Note: the PDK is modified. The flow below ran on ASAP7 with modified .lib files, in which the cells' delays, pin capacitances and power were randomly rescaled. The results are therefore not those of the original ASAP7. The other PDK files (.lef, .gds, wire RC) are unchanged.

<file path="src/rtl/rr_reg_write_arbiter.sv">
// rr_reg_write_arbiter
//   Round-robin arbiter that shares one WIDTH-bit register (true and complement
//   outputs) among NUM_REQ requesters. A transaction walks IDLE -> GRANT -> ACK:
//   the winner is granted, its data is written into the register, then it is
//   acknowledged with a one-cycle pulse. This block is the only writer of Q/Qbar.
//
//   Optional feature macro: RR_REG_WRITE_ARBITER_LOCK_EN
//     When defined, adds a per-requester `lock` input. A requester that holds
//     lock during its ACK cycle is re-granted at the next arbitration (if still
//     requesting), for at most 4 consecutive transactions in total.
//
// Ports
//   clock    in   rising-edge system clock
//   reset_n  in   asynchronous active-low reset
//   req      in   [NUM_REQ]        per-requester level write request
//   wdata    in   [NUM_REQ*WIDTH]  requester i data in [i*WIDTH +: WIDTH]
//   lock     in   [NUM_REQ]        (LOCK_EN builds only) re-grant request
//   gnt      out  [NUM_REQ]        registered one-hot grant
//   ack      out  [NUM_REQ]        registered one-hot write-done pulse
//   busy     out  high whenever the FSM is not idle
//   Q        out  [WIDTH]          stored register value
//   Qbar     out  [WIDTH]          bitwise complement of Q

module rr_reg_write_arbiter #(
    parameter int unsigned NUM_REQ = 4,
    parameter int unsigned WIDTH   = 8
) (
    input  logic                     clock,
    input  logic                     reset_n,
    input  logic [NUM_REQ-1:0]       req,
    input  logic [NUM_REQ*WIDTH-1:0] wdata,
`ifdef RR_REG_WRITE_ARBITER_LOCK_EN
    input  logic [NUM_REQ-1:0]       lock,
`endif
    output logic [NUM_REQ-1:0]       gnt,
    output logic [NUM_REQ-1:0]       ack,
    output logic                     busy,
    output logic [WIDTH-1:0]         Q,
    output logic [WIDTH-1:0]         Qbar
);

    localparam int unsigned PtrW = (NUM_REQ > 1) ? $clog2(NUM_REQ) : 1;
    localparam logic [PtrW-1:0] PtrRst = PtrW'(NUM_REQ - 1);

    typedef enum logic [1:0] {
        StIdle,
        StGrant,
        StAck
    } state_e;

    state_e             state_q, state_d;
    logic [NUM_REQ-1:0] gnt_q, gnt_d;
    logic [NUM_REQ-1:0] ack_q, ack_d;
    logic [WIDTH-1:0]   q_q, q_d;
    logic [PtrW-1:0]    ptr_q, ptr_d;   // last committed winner
    logic [PtrW-1:0]    win_q, win_d;   // requester currently granted

    // Unpacked view of the write data bus.
    logic [WIDTH-1:0] wdata_arr [NUM_REQ];
    for (genvar g = 0; g < NUM_REQ; g++) begin : g_wdata
        assign wdata_arr[g] = wdata[g*WIDTH +: WIDTH];
    end

    // Round-robin search: first asserted req above ptr_q, wrapping.
    logic [PtrW-1:0] rr_idx;
    logic [PtrW-1:0] cand;
    logic            rr_found;

    always_comb begin
        rr_idx   = ptr_q;
        rr_found = 1'b0;
        cand     = '0;
        for (int unsigned i = 1; i <= NUM_REQ; i++) begin
            cand = PtrW'((32'(ptr_q) + i) % NUM_REQ);
            if (!rr_found && req[cand]) begin
                rr_found = 1'b1;
                rr_idx   = cand;
            end
        end
    end

    logic [PtrW-1:0] sel_idx;

`ifdef RR_REG_WRITE_ARBITER_LOCK_EN
    logic       lock_pend_q, lock_pend_d;  // last winner asked to keep the grant
    logic [1:0] lock_cnt_q, lock_cnt_d;    // consecutive locked re-grants so far
    logic       use_lock;

    // Three locked re-grants after the initial grant gives 4 transactions max.
    assign use_lock = lock_pend_q && req[ptr_q] && (lock_cnt_q != 2'd3);
    assign sel_idx  = use_lock ? ptr_q : rr_idx;
`else
    assign sel_idx  = rr_idx;
`endif

    always_comb begin
        state_d = state_q;
        gnt_d   = '0;
        ack_d   = '0;
        q_d     = q_q;
        ptr_d   = ptr_q;
        win_d   = win_q;
`ifdef RR_REG_WRITE_ARBITER_LOCK_EN
        lock_pend_d = lock_pend_q;
        lock_cnt_d  = lock_cnt_q;
`endif
        unique case (state_q)
            StIdle: begin
                if (|req) begin
                    win_d          = sel_idx;
                    gnt_d[sel_idx] = 1'b1;
                    state_d        = StGrant;
`ifdef RR_REG_WRITE_ARBITER_LOCK_EN
                    lock_pend_d = 1'b0;
                    lock_cnt_d  = use_lock ? lock_cnt_q + 2'd1 : 2'd0;
`endif
                end
            end
            StGrant: begin
                // Commit only if the winner is still requesting; otherwise abort.
                if (req[win_q]) begin
                    q_d          = wdata_arr[win_q];
                    ack_d[win_q] = 1'b1;
                    ptr_d        = win_q;
                    state_d      = StAck;
                end else begin
                    state_d = StIdle;
                end
            end
            StAck: begin
                state_d = StIdle;
`ifdef RR_REG_WRITE_ARBITER_LOCK_EN
                lock_pend_d = lock[ptr_q];
`endif
            end
            default: begin
                state_d = StIdle;
            end
        endcase
    end

    always_ff @(posedge clock or negedge reset_n) begin
        if (!reset_n) begin
            state_q <= StIdle;
            gnt_q   <= '0;
            ack_q   <= '0;
            q_q     <= '0;
            ptr_q   <= PtrRst;
            win_q   <= '0;
`ifdef RR_REG_WRITE_ARBITER_LOCK_EN
            lock_pend_q <= 1'b0;
            lock_cnt_q  <= 2'd0;
`endif
        end else begin
            state_q <= state_d;
            gnt_q   <= gnt_d;
            ack_q   <= ack_d;
            q_q     <= q_d;
            ptr_q   <= ptr_d;
            win_q   <= win_d;
`ifdef RR_REG_WRITE_ARBITER_LOCK_EN
            lock_pend_q <= lock_pend_d;
            lock_cnt_q  <= lock_cnt_d;
`endif
        end
    end

    assign gnt  = gnt_q;
    assign ack  = ack_q;
    assign busy = (state_q != StIdle);
    assign Q    = q_q;
    assign Qbar = ~q_q;

endmodule

</file>
<file path="config.mk">
export PLATFORM = asap7
export DESIGN_NAME = rr_reg_write_arbiter
export DESIGN_NICKNAME = d
export VERILOG_FILES = /design/src/rtl/rr_reg_write_arbiter.sv
export SDC_FILE = /design/constraint.sdc
export NUM_CORES = 1
export LEC_CHECK = 0
export CORE_MARGIN = 0.75
export CORE_UTILIZATION = 45
export CORNER = WC
export CTS_BUF_LIST = BUFx4_ASAP7_75t_R BUFx8_ASAP7_75t_R
export DETAILED_ROUTE_END_ITERATION = 16
export DONT_BUFFER_PORTS = 1
export HOLD_SLACK_MARGIN = 10.0
export PLACE_DENSITY = 0.7
export SLEW_MARGIN = 40
export SYNTH_ARGS = -nofsm -noshare
export SYNTH_HDL_FRONTEND = slang
export SYNTH_SLANG_ARGS = --single-unit
export WC_NLDM_LIB_FILES = /design/modified/asap7sc7p5t_AO_RVT_SS_nldm_211120.lib /design/modified/asap7sc7p5t_INVBUF_RVT_SS_nldm_220122.lib /design/modified/asap7sc7p5t_OA_RVT_SS_nldm_211120.lib /design/modified/asap7sc7p5t_SIMPLE_RVT_SS_nldm_211120.lib /design/modified/asap7sc7p5t_SEQ_RVT_SS_nldm_220123.lib
</file>
<file path="constraint.sdc">
# times in ps, capacitances in fF
create_clock -name clock -period 1150 [get_ports clock]
set_input_delay 115 -clock clock [delete_from_list [all_inputs] [get_ports clock]]
set_output_delay 115 -clock clock [all_outputs]
set_load 3 [all_outputs]
</file>
<file path="asap7_excerpts/config.mk">
# From asap7/config.mk (excerpt)
# The design's config.mk overrides what is set with ?=.
export DONT_USE_CELLS          = *x1p*_ASAP7* *xp*_ASAP7*
export DONT_USE_CELLS          += SDF* ICG*
export IO_PLACER_H             ?= M4
export IO_PLACER_V             ?= M5
export MIN_ROUTING_LAYER       ?= M2
export MIN_CLK_ROUTING_LAYER   ?= M4
export MAX_ROUTING_LAYER       ?= M7
</file>
<file path="asap7_excerpts/tech.lef">
# From asap7/lef/asap7_tech_1x_201209.lef (excerpt)
LAYER M1
  TYPE ROUTING ;
  DIRECTION VERTICAL ;
  PITCH 0.036 ;
  WIDTH 0.018 ;
END M1
LAYER M2
  TYPE ROUTING ;
  DIRECTION HORIZONTAL ;
  WIDTH 0.018 ;
  PITCH 0.045 0.036 ;
END M2
LAYER M3
  TYPE ROUTING ;
  DIRECTION VERTICAL ;
  PITCH 0.036 ;
  WIDTH 0.018 ;
END M3
LAYER M4
  TYPE ROUTING ;
  DIRECTION HORIZONTAL ;
  PITCH 0.048 ;
  WIDTH 0.024 ;
END M4
LAYER M5
  TYPE ROUTING ;
  DIRECTION VERTICAL ;
  PITCH 0.048 ;
  WIDTH 0.024 ;
END M5
LAYER M6
  TYPE ROUTING ;
  DIRECTION HORIZONTAL ;
  PITCH 0.064 ;
  WIDTH 0.032 ;
END M6
LAYER M7
  TYPE ROUTING ;
  DIRECTION VERTICAL ;
  PITCH 0.064 ;
  WIDTH 0.032 ;
  TYPE ROUTING ;
  DIRECTION VERTICAL ;
END M7
# From asap7/lef/asap7sc7p5t_28_R_1x_220121a.lef (excerpt)
SITE asap7sc7p5t
  CLASS CORE ;
  SIZE 0.054 BY 0.270 ;
END asap7sc7p5t
</file>
<file path="asap7_excerpts/setRC.tcl">
# From asap7/setRC.tcl (excerpt)
# Resistance in kohm and capacitance in fF, per um of wire. Final timing uses extracted values instead.
set_layer_rc -layer M2 -resistance 4.62311E-02 -capacitance 1.84542E-01
set_layer_rc -layer M3 -resistance 3.63251E-02 -capacitance 1.53955E-01
set_layer_rc -layer M4 -resistance 2.03083E-02 -capacitance 1.89434E-01
set_layer_rc -layer M5 -resistance 1.93005E-02 -capacitance 1.71593E-01
set_layer_rc -layer M6 -resistance 1.18619E-02 -capacitance 1.76146E-01
set_layer_rc -layer M7 -resistance 1.25311E-02 -capacitance 1.47030E-01
set_wire_rc -signal -resistance 3.23151E-02 -capacitance 1.73323E-01
set_wire_rc -clock -resistance 5.13971E-02 -capacitance 1.44549E-01
</file>
<file path="asap7_excerpts/modified/cells.lib">
/* modified .lib: these are not the original PDK's values */
/* Excerpt of the modified library that the flow read. Cells: for some kinds of gate, the type with
   the most instances after synthesis (run 1). Some cells of the worst setup path after layout (run
   1) are included. Delay tables are given for some arcs of that path, cut to the rows and columns
   near its slews and loads. Where several tables fit an arc's edges, the slowest sets its delay;
   tables that set no delay on this path are left out. The other tables are samples, cut to their
   first index points. All files have the units and conditions of the first. Other cells, attributes
   and tables are omitted. */
/* /design/modified/asap7sc7p5t_AO_RVT_SS_nldm_211120.lib (modified) */
library (asap7sc7p5t_AO_RVT_SS_nldm_211120) {
  delay_model : table_lookup;
  capacitive_load_unit (1,ff);
  leakage_power_unit : "1pW";
  time_unit : "1ps";
  voltage_unit : "1V";
  nom_voltage : 0.63;
  lu_table_template (delay_template_7x7_x1) {
    variable_1 : input_net_transition;
    variable_2 : total_output_net_capacitance;
  }
  cell (AO21x1_ASAP7_75t_R) {
    area : 0.08748;
    leakage_power () {
      value : 1340.28;
    }
    pin (Y) {
      direction : output;
      function : "(A1 * A2) + (B)";
    }
    pin (A1) {
      direction : input;
      capacitance : 0.43733;
    }
    pin (A2) {
      direction : input;
      capacitance : 0.449014;
    }
    pin (B) {
      direction : input;
      capacitance : 0.44977;
    }
  }
  cell (AOI22x1_ASAP7_75t_R) {
    area : 0.1458;
    pin (Y) {
      direction : output;
      function : "(!A1 * !B1) + (!A1 * !B2) + (!A2 * !B1) + (!A2 * !B2)";
      timing () {
        related_pin : "B2";
        timing_sense : negative_unate;
        timing_type : combinational;
        when : "(!A1 * !A2 * B1)";
        cell_fall (delay_template_7x7_x1) {
          index_1 ("80, 160");
          index_2 ("1.44, 2.88");
          values ( \
            "44.0808, 55.2112", \
            "58.9333, 74.0706" \
          );
        }
      }
    }
    pin (A1) {
      direction : input;
      capacitance : 0.839508;
    }
    pin (A2) {
      direction : input;
      capacitance : 0.953777;
    }
    pin (B1) {
      direction : input;
      capacitance : 0.765959;
    }
    pin (B2) {
      direction : input;
      capacitance : 0.882598;
    }
  }
}
/* /design/modified/asap7sc7p5t_INVBUF_RVT_SS_nldm_220122.lib (modified) */
library (asap7sc7p5t_INVBUF_RVT_SS_nldm_211120) {
  lu_table_template (delay_template_7x7_x1) {
    variable_1 : input_net_transition;
    variable_2 : total_output_net_capacitance;
  }
  power_lut_template (power_template_7x7_x1) {
    variable_1 : input_transition_time;
    variable_2 : total_output_net_capacitance;
  }
  cell (BUFx2_ASAP7_75t_R) {
    area : 0.0729;
    leakage_power () {
      value : 1603.02;
    }
    pin (Y) {
      direction : output;
      function : "A";
    }
    pin (A) {
      direction : input;
      capacitance : 0.35455;
    }
  }
  cell (BUFx3_ASAP7_75t_R) {
    area : 0.08748;
    pin (Y) {
      direction : output;
      function : "A";
      timing () {
        related_pin : "A";
        timing_sense : positive_unate;
        timing_type : combinational;
        cell_fall (delay_template_7x7_x1) {
          index_1 ("20, 40, 80");
          index_2 ("2.88, 5.76");
          values ( \
            "44.8582, 52.4347", \
            "54.1404, 61.7455", \
            "68.7696, 76.7076" \
          );
        }
      }
    }
    pin (A) {
      direction : input;
      capacitance : 0.411395;
    }
  }
  cell (INVx1_ASAP7_75t_R) {
    area : 0.04374;
    leakage_power () {
      value : 318.221;
    }
    pin (Y) {
      direction : output;
      function : "!A";
      internal_power () {
        related_pin : "A";
        rise_power (power_template_7x7_x1) {
          index_1 ("5, 10, 20");
          index_2 ("0.72, 1.44, 2.88");
          values ( \
            "0.0882081, 0.0895698, 0.0905378", \
            "0.0856866, 0.0876275, 0.0887686", \
            "0.0827973, 0.0841392, 0.0855692" \
          );
        }
      }
    }
    pin (A) {
      direction : input;
      capacitance : 0.376198;
    }
  }
  cell (INVx2_ASAP7_75t_R) {
    area : 0.05832;
    pin (Y) {
      direction : output;
      function : "!A";
      timing () {
        related_pin : "A";
        timing_sense : negative_unate;
        timing_type : combinational;
        cell_rise (delay_template_7x7_x1) {
          index_1 ("80, 160");
          index_2 ("1.44, 2.88, 5.76, 11.52");
          values ( \
            "35.0798, 48.4426, 68.2534, 97.2112", \
            "45.9185, 64.1054, 91.6769, 132.478" \
          );
        }
      }
    }
    pin (A) {
      direction : input;
      capacitance : 0.721084;
    }
  }
}
/* /design/modified/asap7sc7p5t_OA_RVT_SS_nldm_211120.lib (modified) */
library (asap7sc7p5t_OA_RVT_SS_nldm_211120) {
  lu_table_template (delay_template_7x7_x1) {
    variable_1 : input_net_transition;
    variable_2 : total_output_net_capacitance;
  }
  power_lut_template (power_template_7x7_x1) {
    variable_1 : input_transition_time;
    variable_2 : total_output_net_capacitance;
  }
  cell (OAI21x1_ASAP7_75t_R) {
    area : 0.11664;
    leakage_power () {
      value : 1202.8;
    }
    pin (Y) {
      direction : output;
      function : "(!A1 * !A2) + (!B)";
      timing () {
        related_pin : "A1";
        timing_sense : negative_unate;
        timing_type : combinational;
        cell_rise (delay_template_7x7_x1) {
          index_1 ("20, 40, 80");
          index_2 ("0.72, 1.44");
          values ( \
            "23.4581, 29.0569", \
            "29.87, 36.5154", \
            "38.2273, 46.8313" \
          );
        }
      }
      internal_power () {
        related_pin : "B";
        when : "(!A1 * A2)";
        rise_power (power_template_7x7_x1) {
          index_1 ("5, 10");
          index_2 ("0.72, 1.44");
          values ( \
            "0.153585, 0.155506", \
            "0.150855, 0.152772" \
          );
        }
      }
    }
    pin (A1) {
      direction : input;
      capacitance : 0.853439;
    }
    pin (A2) {
      direction : input;
      capacitance : 0.725725;
    }
    pin (B) {
      direction : input;
      capacitance : 0.969075;
    }
  }
}
/* /design/modified/asap7sc7p5t_SIMPLE_RVT_SS_nldm_211120.lib (modified) */
library (asap7sc7p5t_SIMPLE_RVT_SS_nldm_211120) {
  lu_table_template (delay_template_7x7_x1) {
    variable_1 : input_net_transition;
    variable_2 : total_output_net_capacitance;
  }
  cell (AND3x1_ASAP7_75t_R) {
    area : 0.08748;
    leakage_power () {
      value : 1372.1;
    }
    pin (Y) {
      direction : output;
      function : "(A * B * C)";
      timing () {
        related_pin : "B";
        timing_sense : positive_unate;
        timing_type : combinational;
        cell_rise (delay_template_7x7_x1) {
          index_1 ("80, 160, 320");
          index_2 ("2.88, 5.76, 11.52");
          values ( \
            "64.2991, 82.8565, 118.809", \
            "75.749, 94.5475, 130.772", \
            "92.9872, 112, 148.348" \
          );
        }
      }
    }
    pin (A) {
      direction : input;
      capacitance : 0.444421;
    }
    pin (B) {
      direction : input;
      capacitance : 0.414018;
    }
    pin (C) {
      direction : input;
      capacitance : 0.413378;
    }
  }
  cell (NAND2x1_ASAP7_75t_R) {
    area : 0.08748;
    leakage_power () {
      value : 591.542;
    }
    pin (Y) {
      direction : output;
      function : "(!A) + (!B)";
      timing () {
        related_pin : "A";
        timing_sense : negative_unate;
        timing_type : combinational;
        cell_rise (delay_template_7x7_x1) {
          index_1 ("5, 10, 20");
          index_2 ("0.72, 1.44");
          values ( \
            "22.0405, 29.0292", \
            "24.4614, 31.5102", \
            "29.6704, 36.6764" \
          );
        }
      }
    }
    pin (A) {
      direction : input;
      capacitance : 0.860156;
    }
    pin (B) {
      direction : input;
      capacitance : 0.859733;
    }
  }
  cell (OR2x2_ASAP7_75t_R) {
    area : 0.08748;
    leakage_power () {
      value : 1124.92;
    }
    pin (Y) {
      direction : output;
      function : "(A) + (B)";
      timing () {
        related_pin : "A";
        timing_sense : positive_unate;
        timing_type : combinational;
        cell_rise (delay_template_7x7_x1) {
          index_1 ("5, 10");
          index_2 ("1.44, 2.88");
          values ( \
            "28.6251, 34.4477", \
            "30.6914, 36.5085" \
          );
        }
      }
    }
    pin (A) {
      direction : input;
      capacitance : 0.473034;
    }
    pin (B) {
      direction : input;
      capacitance : 0.486821;
    }
  }
  cell (TIEHIx1_ASAP7_75t_R) {
    area : 0.04374;
    leakage_power () {
      value : 0.801249;
    }
    pin (H) {
      direction : output;
      function : "1";
    }
  }
}
/* /design/modified/asap7sc7p5t_SEQ_RVT_SS_nldm_220123.lib (modified) */
library (asap7sc7p5t_SEQ_RVT_SS_nldm_220123) {
  lu_table_template (delay_template_7x7) {
    variable_1 : input_net_transition;
    variable_2 : total_output_net_capacitance;
  }
  power_lut_template (passive_power_template_7x1) {
    variable_1 : input_transition_time;
  }
  cell (DFFASRHQNx1_ASAP7_75t_R) {
    area : 0.37908;
    leakage_power () {
      value : 2722.99;
    }
    pin (QN) {
      direction : output;
      function : "IQN";
      timing () {
        related_pin : "CLK";
        timing_sense : non_unate;
        timing_type : rising_edge;
        cell_fall (delay_template_7x7) {
          index_1 ("40, 80");
          index_2 ("2.88, 5.76, 11.52, 23.04");
          values ( \
            "168.703, 198.473, 245.913, 330.213", \
            "184.73, 214.53, 261.977, 346.202" \
          );
        }
      }
    }
    pin (CLK) {
      direction : input;
      capacitance : 0.425302;
      internal_power () {
        when : "(!D * !RESETN * !SETN * !QN)";
        rise_power (passive_power_template_7x1) {
          index_1 ("5, 10");
          values ( \
            "0.131606, 0.130632" \
          );
        }
      }
    }
    pin (D) {
      direction : input;
      capacitance : 0.517255;
    }
    pin (RESETN) {
      direction : input;
      capacitance : 0.689944;
    }
    pin (SETN) {
      direction : input;
      capacitance : 1.00588;
    }
    ff (IQN,IQNN) {
      clear : "!SETN";
      clocked_on : "CLK";
      next_state : "!D";
      preset : "!RESETN";
    }
  }
}
</file>
(results with the modified .lib)
# == The excerpt's cells in the synthesized netlist (run 1) ==
# synth_cell_usage
lib_cell,count,total_area_um2
INVx1,30,1.312
DFFASRHQNx1,22,8.340
OAI21x1,17,1.983
BUFx2,16,1.166
AO21x1,12,1.050
NAND2x1,11,0.962
AND3x1,9,0.787
OR2x2,9,0.787
AOI22x1,2,0.292
INVx2,2,0.117
BUFx3,1,0.087
TIEHIx1,1,0.044
other types (13),36,4.578
total,168,21.506

# == Worst setup path after layout (run 1), arc by arc ==
# Loads are pin plus wire capacitance. Wire resistance can move a delay away from a plain table lookup.
# layout_launch
kind,flip-flop to flip-flop
launch_clk_at_ps,101.8
# layout_path_arcs
lib_cell,pins,edge_in_out,input_wire_delay_ps,in_slew_ps,fanout,output_load_fF,cell_delay_ps
DFFASRHQNx1,CLK to QN,rise to fall,0.0,47.4,10,5.95,202.5
INVx2,A to Y,fall to rise,0.5,131.5,10,4.86,75.3
AND3x1,B to Y,rise to rise,0.1,98.7,12,6.70,90.9
AOI22x1,B2 to Y,rise to fall,1.2,104.8,4,2.63,58.8
BUFx3,A to Y,fall to fall,0.2,67.6,5,4.50,68.3
OAI21x1,A1 to Y,fall to rise,1.0,33.8,1,0.62,27.0
# layout_capture
arrival_ps,627.7
required_ps,1213.3
path_slack_ps,585.6

(results with the modified .lib)
==> results.tsv, run 1 <==
metric	value	unit
run status	completed	
max capacitance violation total	0	
number of global-route vias before repair	1534	
crit path launch type	flip-flop	
worst stage delay on the critical path	203	ps
Static Leakage	129	nW
Final period util	0.491	
Core Box Area	46.3	um2
part of the power in registers	0.298	
Place WS	592	ps
depth of the most critical reg-to-reg path	5	
count of routing violations after the opening detailed-route iteration	48	
total clock sinks	22	
startpoint of the most critical hold path	req[1]	
category of the worst setup path capture point	flip-flop	
end of the worst hold path	ack[1]$_DFF_PN0_	
M3 track demand over resource in global routing	0.144	
HPWL after detailed placement	312	um
layout net count	223	
top-level port count	63	
final antenna diode count	0	
synthesized netlist cell count	168	
final antenna-violating net count	0	
Slew @ Worst Pin	155	ps
fraction of synthesized cell area taken by the top area cell type	0.388	
Pins Over Slew Limit	0	
total grt overflow	0	
fraction of the mapped netlist area in compound gates	0.321	
clock buffer depth	2	
ranking of synthesized cells by instance count	INVx1, DFFASRHQNx1, OAI21x1, BUFx2, AO21x1	
Clock Root Buffer	BUFx4	
number of library cell types mapped by synthesis	25	
clock transition at the registers of the reported paths	47	ps
setup repair after global routing missed its margin	no	
worst path cell trace	INVx2 -> AND3x1 -> AOI22x1 -> BUFx3 -> OAI21x1	
M4 Usage GRT	0.0325	
worst slew slack as a fraction of its limit	0.517	
smallest setup slack after layout	586	ps
effective utilization at floorplan	0.465	
DRC viols	0	
gpl congestion	0.493	
post-route total power	90.0	uW
setup violators final	0	
register-to-register setup slack	586	ps
WL final	390	um
data required time at the worst endpoint	1213	ps
number of synthesis warnings	1	
Layout Cells excl Fill	234	
combinational family with the most area after synthesis	compound AO/OA/AOI/OAI gates	
most used flip-flop cell after synthesis	DFFASRHQNx1	
switching power as a share of total power	0.527	
TNS Setup	0	ps
GR Util All Layers	0.0724	
total area of sequential cells	8.34	um2
TritonCTS clock tree	built	
Hold Fails Final Rpt	0	
startpoint of the worst register-to-register path	win_q[0]$_DFFE_PN0P_	
Routed WL per cell	1.67	um
peak-usage layer in the global routing report	M3	
buffering stage count on the worst path with inverters included	2	
Gate power share	0.608	
Crit path max-delay family	flip-flops	
class of the tightest hold or removal check	input port to flip-flop	
worst hold path stage count	2	
largest fanout on the critical path	12	
peak supply drop	0.821	mV
row count	25	
global-route wire length before repair	642	um
xor and xnor area share after synthesis	0	
part of the Yosys area used for sequential elements	0.388	
proportion of synthesized flip-flops having asynchronous set or reset	1.00	
die width	8.41	um
multi-input logic area	10.2	um2
power density over the cells	3800	nW/um2
classification of the worst setup path	flip-flop to flip-flop	
DR vias/cell	6.41	
via count of the routed design	1501	
most frequent cell after synthesis	INVx1	
tightest hold margin	23.1	ps
mean instance size in the synthesized netlist	0.128	um2
cell with the biggest individual delay on the critical path	DFFASRHQNx1	
cells taking the most area after synthesis	DFFASRHQNx1, OAI21x1, AO221x1, INVx1, BUFx2	
number of port buffers	0	
arrival time worst endpoint	628	ps
r2r endpoint	Q[1]$_DFFE_PN0P_	
Synth area leader	DFFASRHQNx1	
simple-gate share of the synthesized area	0.153	
share of layout cells above drive strength 1	0.250	
Switch Pwr	47.4	uW
number of synthesized register bits	22	
top achievable clock speed	1770	MHz
synthesized-area fraction occupied by adder cells	0	
Synth-to-Final Area Change	10.1	%
M2 demand-to-capacity share in global routing	0.141	
Setup Skew	5.02	ps
final critical path time including I/O delays and setup	564	ps
TritonRoute pass-1 iters	5	
die area	70.8	um2
post-synthesis cell area	21.5	um2
total instance count after detailed placement	224	
clock latency reported for the late side of the worst-skew pair	102	ps
Int Power	42.4	uW
H-tree depth	1	
proportion of power drawn by the clock network	0.094	
Inserted Clock Buffers	3	
number of fill cells	258	
pin count of the biggest net entering global routing	30	
overall die height	8.41	um
==> worst max path at each step <==
stage                              start                   end  slack (ps)  depth (start not counted)
floorplan           win_q[1]$_DFFE_PN0P_      Q[0]$_DFFE_PN0P_         679                          6
global placement    win_q[1]$_DFFE_PN0P_  ptr_q[1]$_DFFE_PN1P_         579                          4
detailed placement  win_q[0]$_DFFE_PN0P_      Q[1]$_DFFE_PN0P_         592                          5
CTS                 win_q[0]$_DFFE_PN0P_      Q[1]$_DFFE_PN0P_         585                          5
global route        win_q[0]$_DFFE_PN0P_      Q[7]$_DFFE_PN0P_         552                          5
finish              win_q[0]$_DFFE_PN0P_      Q[1]$_DFFE_PN0P_         586                          5
==> logic make-up after synthesis <==
kind of cell / count (synthesis)
and+or+nand+nor: 35
other: 1
buffers and inverters: 51
DFF: 22
AOI/OAI and AO/OA: 59
==> routing by layer <==
layer | vias up | routed length [um]
M5 | 0 | 30
M7 | - | 0
M6 | 0 | 0
M3 | 143 | 185
M1 | 565 | -
M4 | 36 | 51
M2 | 757 | 122
==> stage by stage <==
step                 util  area (um2)
finish              0.511        23.7
global route        0.511        23.7
CTS                 0.510        23.6
detailed placement  0.493        22.8
global placement    0.489        22.6
floorplan               -        22.4
==> area by class of cell <==
| class | instances | area share |
|---|---|---|
| Inverter | 33 | 0.0653 |
| Clock inverter | 1 | 0.00431 |
| Timing Repair Buffer | 9 | 0.0326 |
| Sequential cell | 22 | 0.352 |
| Clock buffer | 3 | 0.0129 |
| Tap cell | 50 | 0.0616 |
| Tie cell | 22 | 0.0406 |
| Multi-Input combinational cell | 94 | 0.430 |
==> worst reg2reg max path, stage by stage (launching register included) <==
cell         delay, ps
DFFASRHQNx1        203
INVx2               76
AND3x1              91
AOI22x1             60
BUFx3               68
OAI21x1             28
==> power by group through the flow <==
| stage | registers (mW) | clock network (mW) | logic, mW |
|---|---|---|---|
| 2_1_floorplan | 0.0243 | 0 | 0.0537 |
| 3_3_place_gp | 0.0271 | 0 | 0.0527 |
| 3_5_place_dp | 0.0273 | 0 | 0.0543 |
| 4_1_cts | 0.0270 | 0.00858 | 0.0550 |
| 5_1_grt | 0.0277 | 0.00916 | 0.0584 |
| 6_report | 0.0268 | 0.00845 | 0.0547 |
==> layout by cell type, fill, tap and decap left out, types with 2 or more instances in the layout <==
cell type,n
INVx1,29
DFFASRHQNx1,22
TIEHIx1,22
OAI21x1,17
AO21x1,12
NAND2x1,11
AND3x1,9
OR2x2,9
OA211x2,9
AO221x1,9
OA21x2,5
BUFx2,5
INVx2,3
AND2x2,3
BUFx4,3
BUFx3,3
AO22x1,2
INVx5,2
AOI22x1,2
==> what timing repair did <==
item                      in CTS  in global routing
setup buffers                  0                  0
hold buffers                   5                  1
hold endpoints to repair      26                 20
gates resized for setup        0                  0
==> registers in the layout, summed over array words and instances, names as in the netlist <==
register  count
ptr_q         2
state_q       2
win_q         2
Q             8
ack           4
gnt           4
Note: power is estimated with default switching activity, not from simulation.
==> run 2: changes to the inputs <==
PLACE_DENSITY = 0.72   (was 0.7)
clock period = 476 ps   (was 1150 ps; I/O delays follow)
(results with the modified .lib)
==> run 2 against run 1 <==
Via count increased by 23%. Maximum frequency increased by 26%. Global-route usage increased by 1.8 points. Largest cell class unchanged. First-iteration DRC count increased by 4.2%.
==> results.tsv, run 2 (synthesis results as in run 1) <==
metric	value	unit	change
TritonRoute pass-1 iters	4		-1
peak supply drop	1.90	mV	+130%
overall die height	8.41	um	unchanged
proportion of power drawn by the clock network	0.085		-0.009
clock transition at the registers of the reported paths	49	ps	+2 ps
setup violators final	0		unchanged
final antenna diode count	0		unchanged
WL final	493	um	+26%
number of global-route vias before repair	1769		+15%
Int Power	125	uW	+190%
Routed WL per cell	1.67	um	about the same
Clock Root Buffer	BUFx4		
Layout Utilization	0.629		+0.118
peak-usage layer in the global routing report	M3		
die area	70.8	um2	unchanged
setup repair after global routing missed its margin	no		
power density over the cells	8560	nW/um2	+130%
most frequent standard cell in the layout excluding fill and tap cells	BUFx2		
GR Util All Layers	0.0908		+0.0185
total grt overflow	0		unchanged
final antenna-violating net count	0		unchanged
DRC viols	0		unchanged
TritonCTS clock tree	built		
HPWL after detailed placement	334	um	+7.2%
Pins Over Slew Limit	0		unchanged
max FFs per register	8		unchanged
top-level port count	63		unchanged
Switch Pwr	125	uW	+160%
category of the worst setup path capture point	flip-flop		
via count of the routed design	1841		+23%
M4 Usage GRT	0.0307		-0.00180
count of routing violations after the opening detailed-route iteration	50		+4.2%
total clock sinks	22		unchanged
number of port buffers	0		unchanged
effective utilization at floorplan	0.465		unchanged
switching power as a share of total power	0.500		-0.0275
M2 demand-to-capacity share in global routing	0.183		+0.0415
largest fanout on the critical path	25		+13
layout net count	285		+28%
final critical path time including I/O delays and setup	449	ps	-115 ps
Hold Fails Final Rpt	0		unchanged
run status	completed		
Gate power share	0.670		+0.062
die width	8.41	um	unchanged
number of fill cells	219		-15%
arrival time worst endpoint	513	ps	-115 ps
worst slew slack as a fraction of its limit	0.465		-0.0515
classification of the worst setup path	flip-flop to flip-flop		
most frequent cells in the layout	BUFx2, INVx1, DFFASRHQNx1, TIEHIx1, OAI21x1		
Inserted Clock Buffers	3		unchanged
H-tree depth	1		unchanged
class of the tightest hold or removal check	input port to flip-flop		
data required time at the worst endpoint	539	ps	-674 ps
top achievable clock speed	2230	MHz	+26%
M3 track demand over resource in global routing	0.192		+0.0478
max capacitance violation total	0		unchanged
share of layout cells above drive strength 1	0.447		+0.197
part of the power in registers	0.245		-0.053
Static Leakage	207	nW	+60%
row count	25		unchanged
gpl congestion	0.500		+1.5%
global-route wire length before repair	804	um	+25%
pin count of the biggest net entering global routing	25		-17%
clock buffer depth	2		unchanged
TNS Setup	0	ps	unchanged
Synth-to-Final Area Change	35.5	%	
Core Box Area	46.3	um2	unchanged
clock latency reported for the late side of the worst-skew pair	103	ps	about the same
crit path launch type	flip-flop		
Setup Skew	5.16	ps	+0.144 ps
Final period util	0.944		+0.453
DR vias/cell	6.22		-3.0%
Slew @ Worst Pin	171	ps	+16.5 ps
==> run 2: cell types whose count changed in the layout (fill, tap and decap cells not counted), sizes merged <==
cell  delta
BUF     +62
==> run 2: layout make-up <==
class	count	area, um2	share of cell area
inverter	33	1.55	0.0531
clock buffer	3	0.306	0.0105
tap	50	1.46	0.0501
tie	22	0.962	0.0330
timing repair buffer	71	6.20	0.213
clock inverter	1	0.102	0.00350
multi-input combinational	94	10.2	0.351
sequential	22	8.34	0.286
==> run 2: routing by layer <==
| metal | vias up | share of wire | wire [um] |
|---|---|---|---|
| M7 | - | 0 | 0 |
| M6 | 0 | 0 | 0 |
| M5 | 0 | 0.065 | 32 |
| M4 | 43 | 0.14 | 69 |
| M3 | 169 | 0.50 | 245 |
| M2 | 940 | 0.29 | 145 |
| M1 | 689 | - | - |
==> run 2: what timing repair did <==
item	in CTS	in global routing
setup endpoints to repair	9	10
hold buffers	57	0
setup buffers	1	1
endpoints found under the hold margin	41	0
gates resized for setup	1	2
==> run 2: worst paths after layout <==
| path | start | end | slack [ps] | cells after the start |
|---|---|---|---|---|
| max | win_q[1]$_DFFE_PN0P_ | Q[5]$_DFFE_PN0P_ | 27 | 5 |
| min | req[3] | ptr_q[1]$_DFFE_PN1P_ | 18 | 3 |
| max reg2reg | win_q[1]$_DFFE_PN0P_ | Q[5]$_DFFE_PN0P_ | 27 | 5 |
| min reg2reg | ptr_q[0]$_DFFE_PN1P_ | ptr_q[0]$_DFFE_PN1P_ | 162 | 1 |
| max in group asynchronous | reset_n | Q[5]$_DFFE_PN0P_ | 344 | 5 |
| min in group asynchronous | reset_n | ptr_q[0]$_DFFE_PN1P_ | 40 | 5 |
==> run 2: power by group through the flow <==
stage                     Sequential [mW]  Combinational, mW  Clock (mW)
after floorplan                    0.0587              0.130           0
after global placement             0.0625              0.153           0
after detailed placement           0.0627              0.156           0
after CTS                          0.0617              0.166      0.0211
after global routing               0.0628              0.176      0.0224
final                              0.0610              0.167      0.0213
==> run 2: critical path, stage by stage (launching register included) <==
cell and delay [ps]:
DFFASRHQNx1 159, BUFx6f 79, NAND2x1 29, OA211x2 66
AO21x1 46, OAI21x1 25
==> run 2: per-stage QoR <==
| stage | cells | power [mW] | area [um2] | setup WS (ps) | hold WS, ps |
|---|---|---|---|---|---|
| 6_report | 296 | 0.249 | 29.1 | 26.8 | 18.2 |
| 5_1_grt | 296 | 0.261 | 29.1 | 9.36 | 18.7 |
| 4_1_cts | 296 | 0.249 | 29.1 | 0.543 | 18.3 |
| 3_5_place_dp | 234 | 0.219 | 24.4 | -10.6 | -10.7 |
| 3_3_place_gp | 234 | 0.215 | 24.4 | 8.12 | -9.20 |
| 2_1_floorplan | 189 | 0.188 | 22.4 | 5.00 | -14.5 |
==> run 3: changes to the inputs <==
CORE_ASPECT_RATIO = 0.75   (was unset)
(results with the modified .lib)
==> run 3 against run 2 <==
Clock power fell by 8%. Combinational power barely moved. Maximum frequency fell by 5.0%. Global-route usage decreased by 0.39 points. Sequential share of layout area down 0.086 points. Count of clock-buffer cells in the layout is the same. Critical path type unchanged. Largest power group unchanged.
==> results.tsv, run 3 (synthesis results as in run 1) <==
metric	value	unit	change
classification of the worst setup path	flip-flop to flip-flop		
total instance count after detailed placement	223		-4.7%
Clock Root Buffer	BUFx4		
layout net count	288		+1.1%
Layout Cells excl Fill	291		-1.7%
gpl congestion	0.511		+2.1%
number of fill cells	203		-7.3%
max FFs per register	8		unchanged
power density over the cells	8610	nW/um2	+0.60%
tightest hold margin	7.39	ps	-10.9 ps
DRC viols	0		unchanged
WL final	520	um	+5.5%
die area	71.0	um2	+0.30%
TritonRoute pass-1 iters	4		unchanged
Layout Utilization	0.649		+0.0199
setup violators final	0		unchanged
Place WS	-9.12	ps	+1.53 ps
Core Box Area	45.0	um2	-2.8%
proportion of power drawn by the clock network	0.078		-0.007
crit path launch type	flip-flop		
multi-input logic area	10.2	um2	-0.29%
total area of sequential cells	8.34	um2	unchanged
Pins Over Slew Limit	0		unchanged
H-tree depth	1		unchanged
run status	completed		
worst slew slack as a fraction of its limit	0.608		+0.142
max capacitance violation total	0		unchanged
post-route total power	252	uW	+0.91%
standard cell area after detailed placement	23.7	um2	-2.8%
count of routing violations after the opening detailed-route iteration	45		-10%
final critical path time including I/O delays and setup	473	ps	+23.5 ps
number of port buffers	0		unchanged
GR Util All Layers	0.0869		-0.00390
largest fanout on the critical path	9		-64%
share of layout cells above drive strength 1	0.446		-0.00137
clock buffer depth	2		unchanged
Routed WL per cell	1.79	um	+7.3%
final antenna-violating net count	0		unchanged
overall die height	7.49	um	-11%
die width	9.48	um	+13%
class of the tightest hold or removal check	input port to flip-flop		
number of global-route vias before repair	1723		-2.6%
DR vias/cell	6.48		+4.2%
clock latency reported for the late side of the worst-skew pair	102	ps	about the same
most frequent cells in the layout	BUFx2, INVx1, DFFASRHQNx1, TIEHIx1, OAI21x1		
Int Power	126	uW	+1.4%
Hold Fails Final Rpt	0		unchanged
TNS Setup	0	ps	unchanged
category of the worst setup path capture point	flip-flop		
most frequent standard cell in the layout excluding fill and tap cells	BUFx2		
total grt overflow	0		unchanged
Slew @ Worst Pin	126	ps	-45.6 ps
Final period util	0.993		+0.0493
row count	21		-16%
HPWL after detailed placement	350	um	+4.8%
Inserted Clock Buffers	3		unchanged
top-level port count	63		unchanged
part of the power in registers	0.249		+0.004
via count of the routed design	1886		+2.4%
Synth-to-Final Area Change	35.9	%	
switching power as a share of total power	0.497		-0.00231
effective utilization at floorplan	0.478		+0.0132
Switch Pwr	125	uW	+0.44%
TritonCTS clock tree	built		
clock transition at the registers of the reported paths	49	ps	about the same
Gate power share	0.674		+0.004
smallest setup slack after layout	3.28	ps	-23.5 ps
peak supply drop	3.10	mV	+63%
Static Leakage	213	nW	+2.9%
final antenna diode count	0		unchanged
arrival time worst endpoint	535	ps	+23 ps
pin count of the biggest net entering global routing	25		unchanged
top achievable clock speed	2120	MHz	-5.0%
global-route wire length before repair	803	um	-0.12%
Setup Skew	5.85	ps	+0.688 ps
total clock sinks	22		unchanged
data required time at the worst endpoint	539	ps	about the same
cell area after layout	29.2	um2	+0.30%
-- run 3: what timing repair did --
action | in CTS | in global routing
cloned | 0 | 2
resized for setup | 1 | 2
hold endpoints to repair | 40 | 0
endpoints found under the setup margin | 10 | 9
setup buffers | 1 | 4
hold buffers | 55 | 0
-- run 3: worst max-delay path: stages, from the launching register on --
cell and delay (ps):
DFFASRHQNx1 158, BUFx3 62, AND2x2 30, AO21x1 50, BUFx6f 49, AO221x1 64
OAI21x1 20
-- run 3: path summary, 6_finish.rpt --
kind,start,to,slack [ps],cells past startpoint
min,wdata[5],Q[5]$_DFFE_PN0P_,7,4
max,win_q[1]$_DFFE_PN0P_,Q[4]$_DFFE_PN0P_,3,6
max in group asynchronous,reset_n,win_q[1]$_DFFE_PN0P_,330,6
min in group asynchronous,reset_n,ptr_q[1]$_DFFE_PN1P_,36,5
min reg2reg,ptr_q[0]$_DFFE_PN1P_,ptr_q[0]$_DFFE_PN1P_,157,1
max reg2reg,win_q[1]$_DFFE_PN0P_,Q[4]$_DFFE_PN0P_,3,6
-- run 3: per-layer routing --
| layer | wire, um | vias to the layer above | part of all wire | GRT usage |
|---|---|---|---|---|
| M7 | 0 | - | 0 | 0 |
| M6 | 0 | 0 | 0 | 0 |
| M5 | 26 | 0 | 0.050 | 0.0323 |
| M4 | 74 | 39 | 0.14 | 0.0281 |
| M3 | 260 | 189 | 0.50 | 0.176 |
| M2 | 159 | 963 | 0.31 | 0.189 |
| M1 | - | 695 | - | - |
-- run 3: cell type report --
| cell class | instances | area share |
|---|---|---|
| multi-input cells | 94 | 0.349 |
| clock buffers | 3 | 0.0105 |
| repair buffers | 74 | 0.226 |
| tie cells | 22 | 0.0329 |
| well taps | 42 | 0.0419 |
| inverters | 33 | 0.0529 |
| flip-flops and latches | 22 | 0.285 |
| clock inverters | 1 | 0.00200 |
-- run 3: power groups by stage --
| stage | combinational, mW | clock (mW) | sequential (mW) |
|---|---|---|---|
| CTS | 0.157 | 0.0196 | 0.0642 |
| global route | 0.179 | 0.0208 | 0.0644 |
| finish | 0.169 | 0.0195 | 0.0626 |
| detailed placement | 0.148 | 0 | 0.0649 |
| global placement | 0.145 | 0 | 0.0644 |
| floorplan | 0.130 | 0 | 0.0587 |
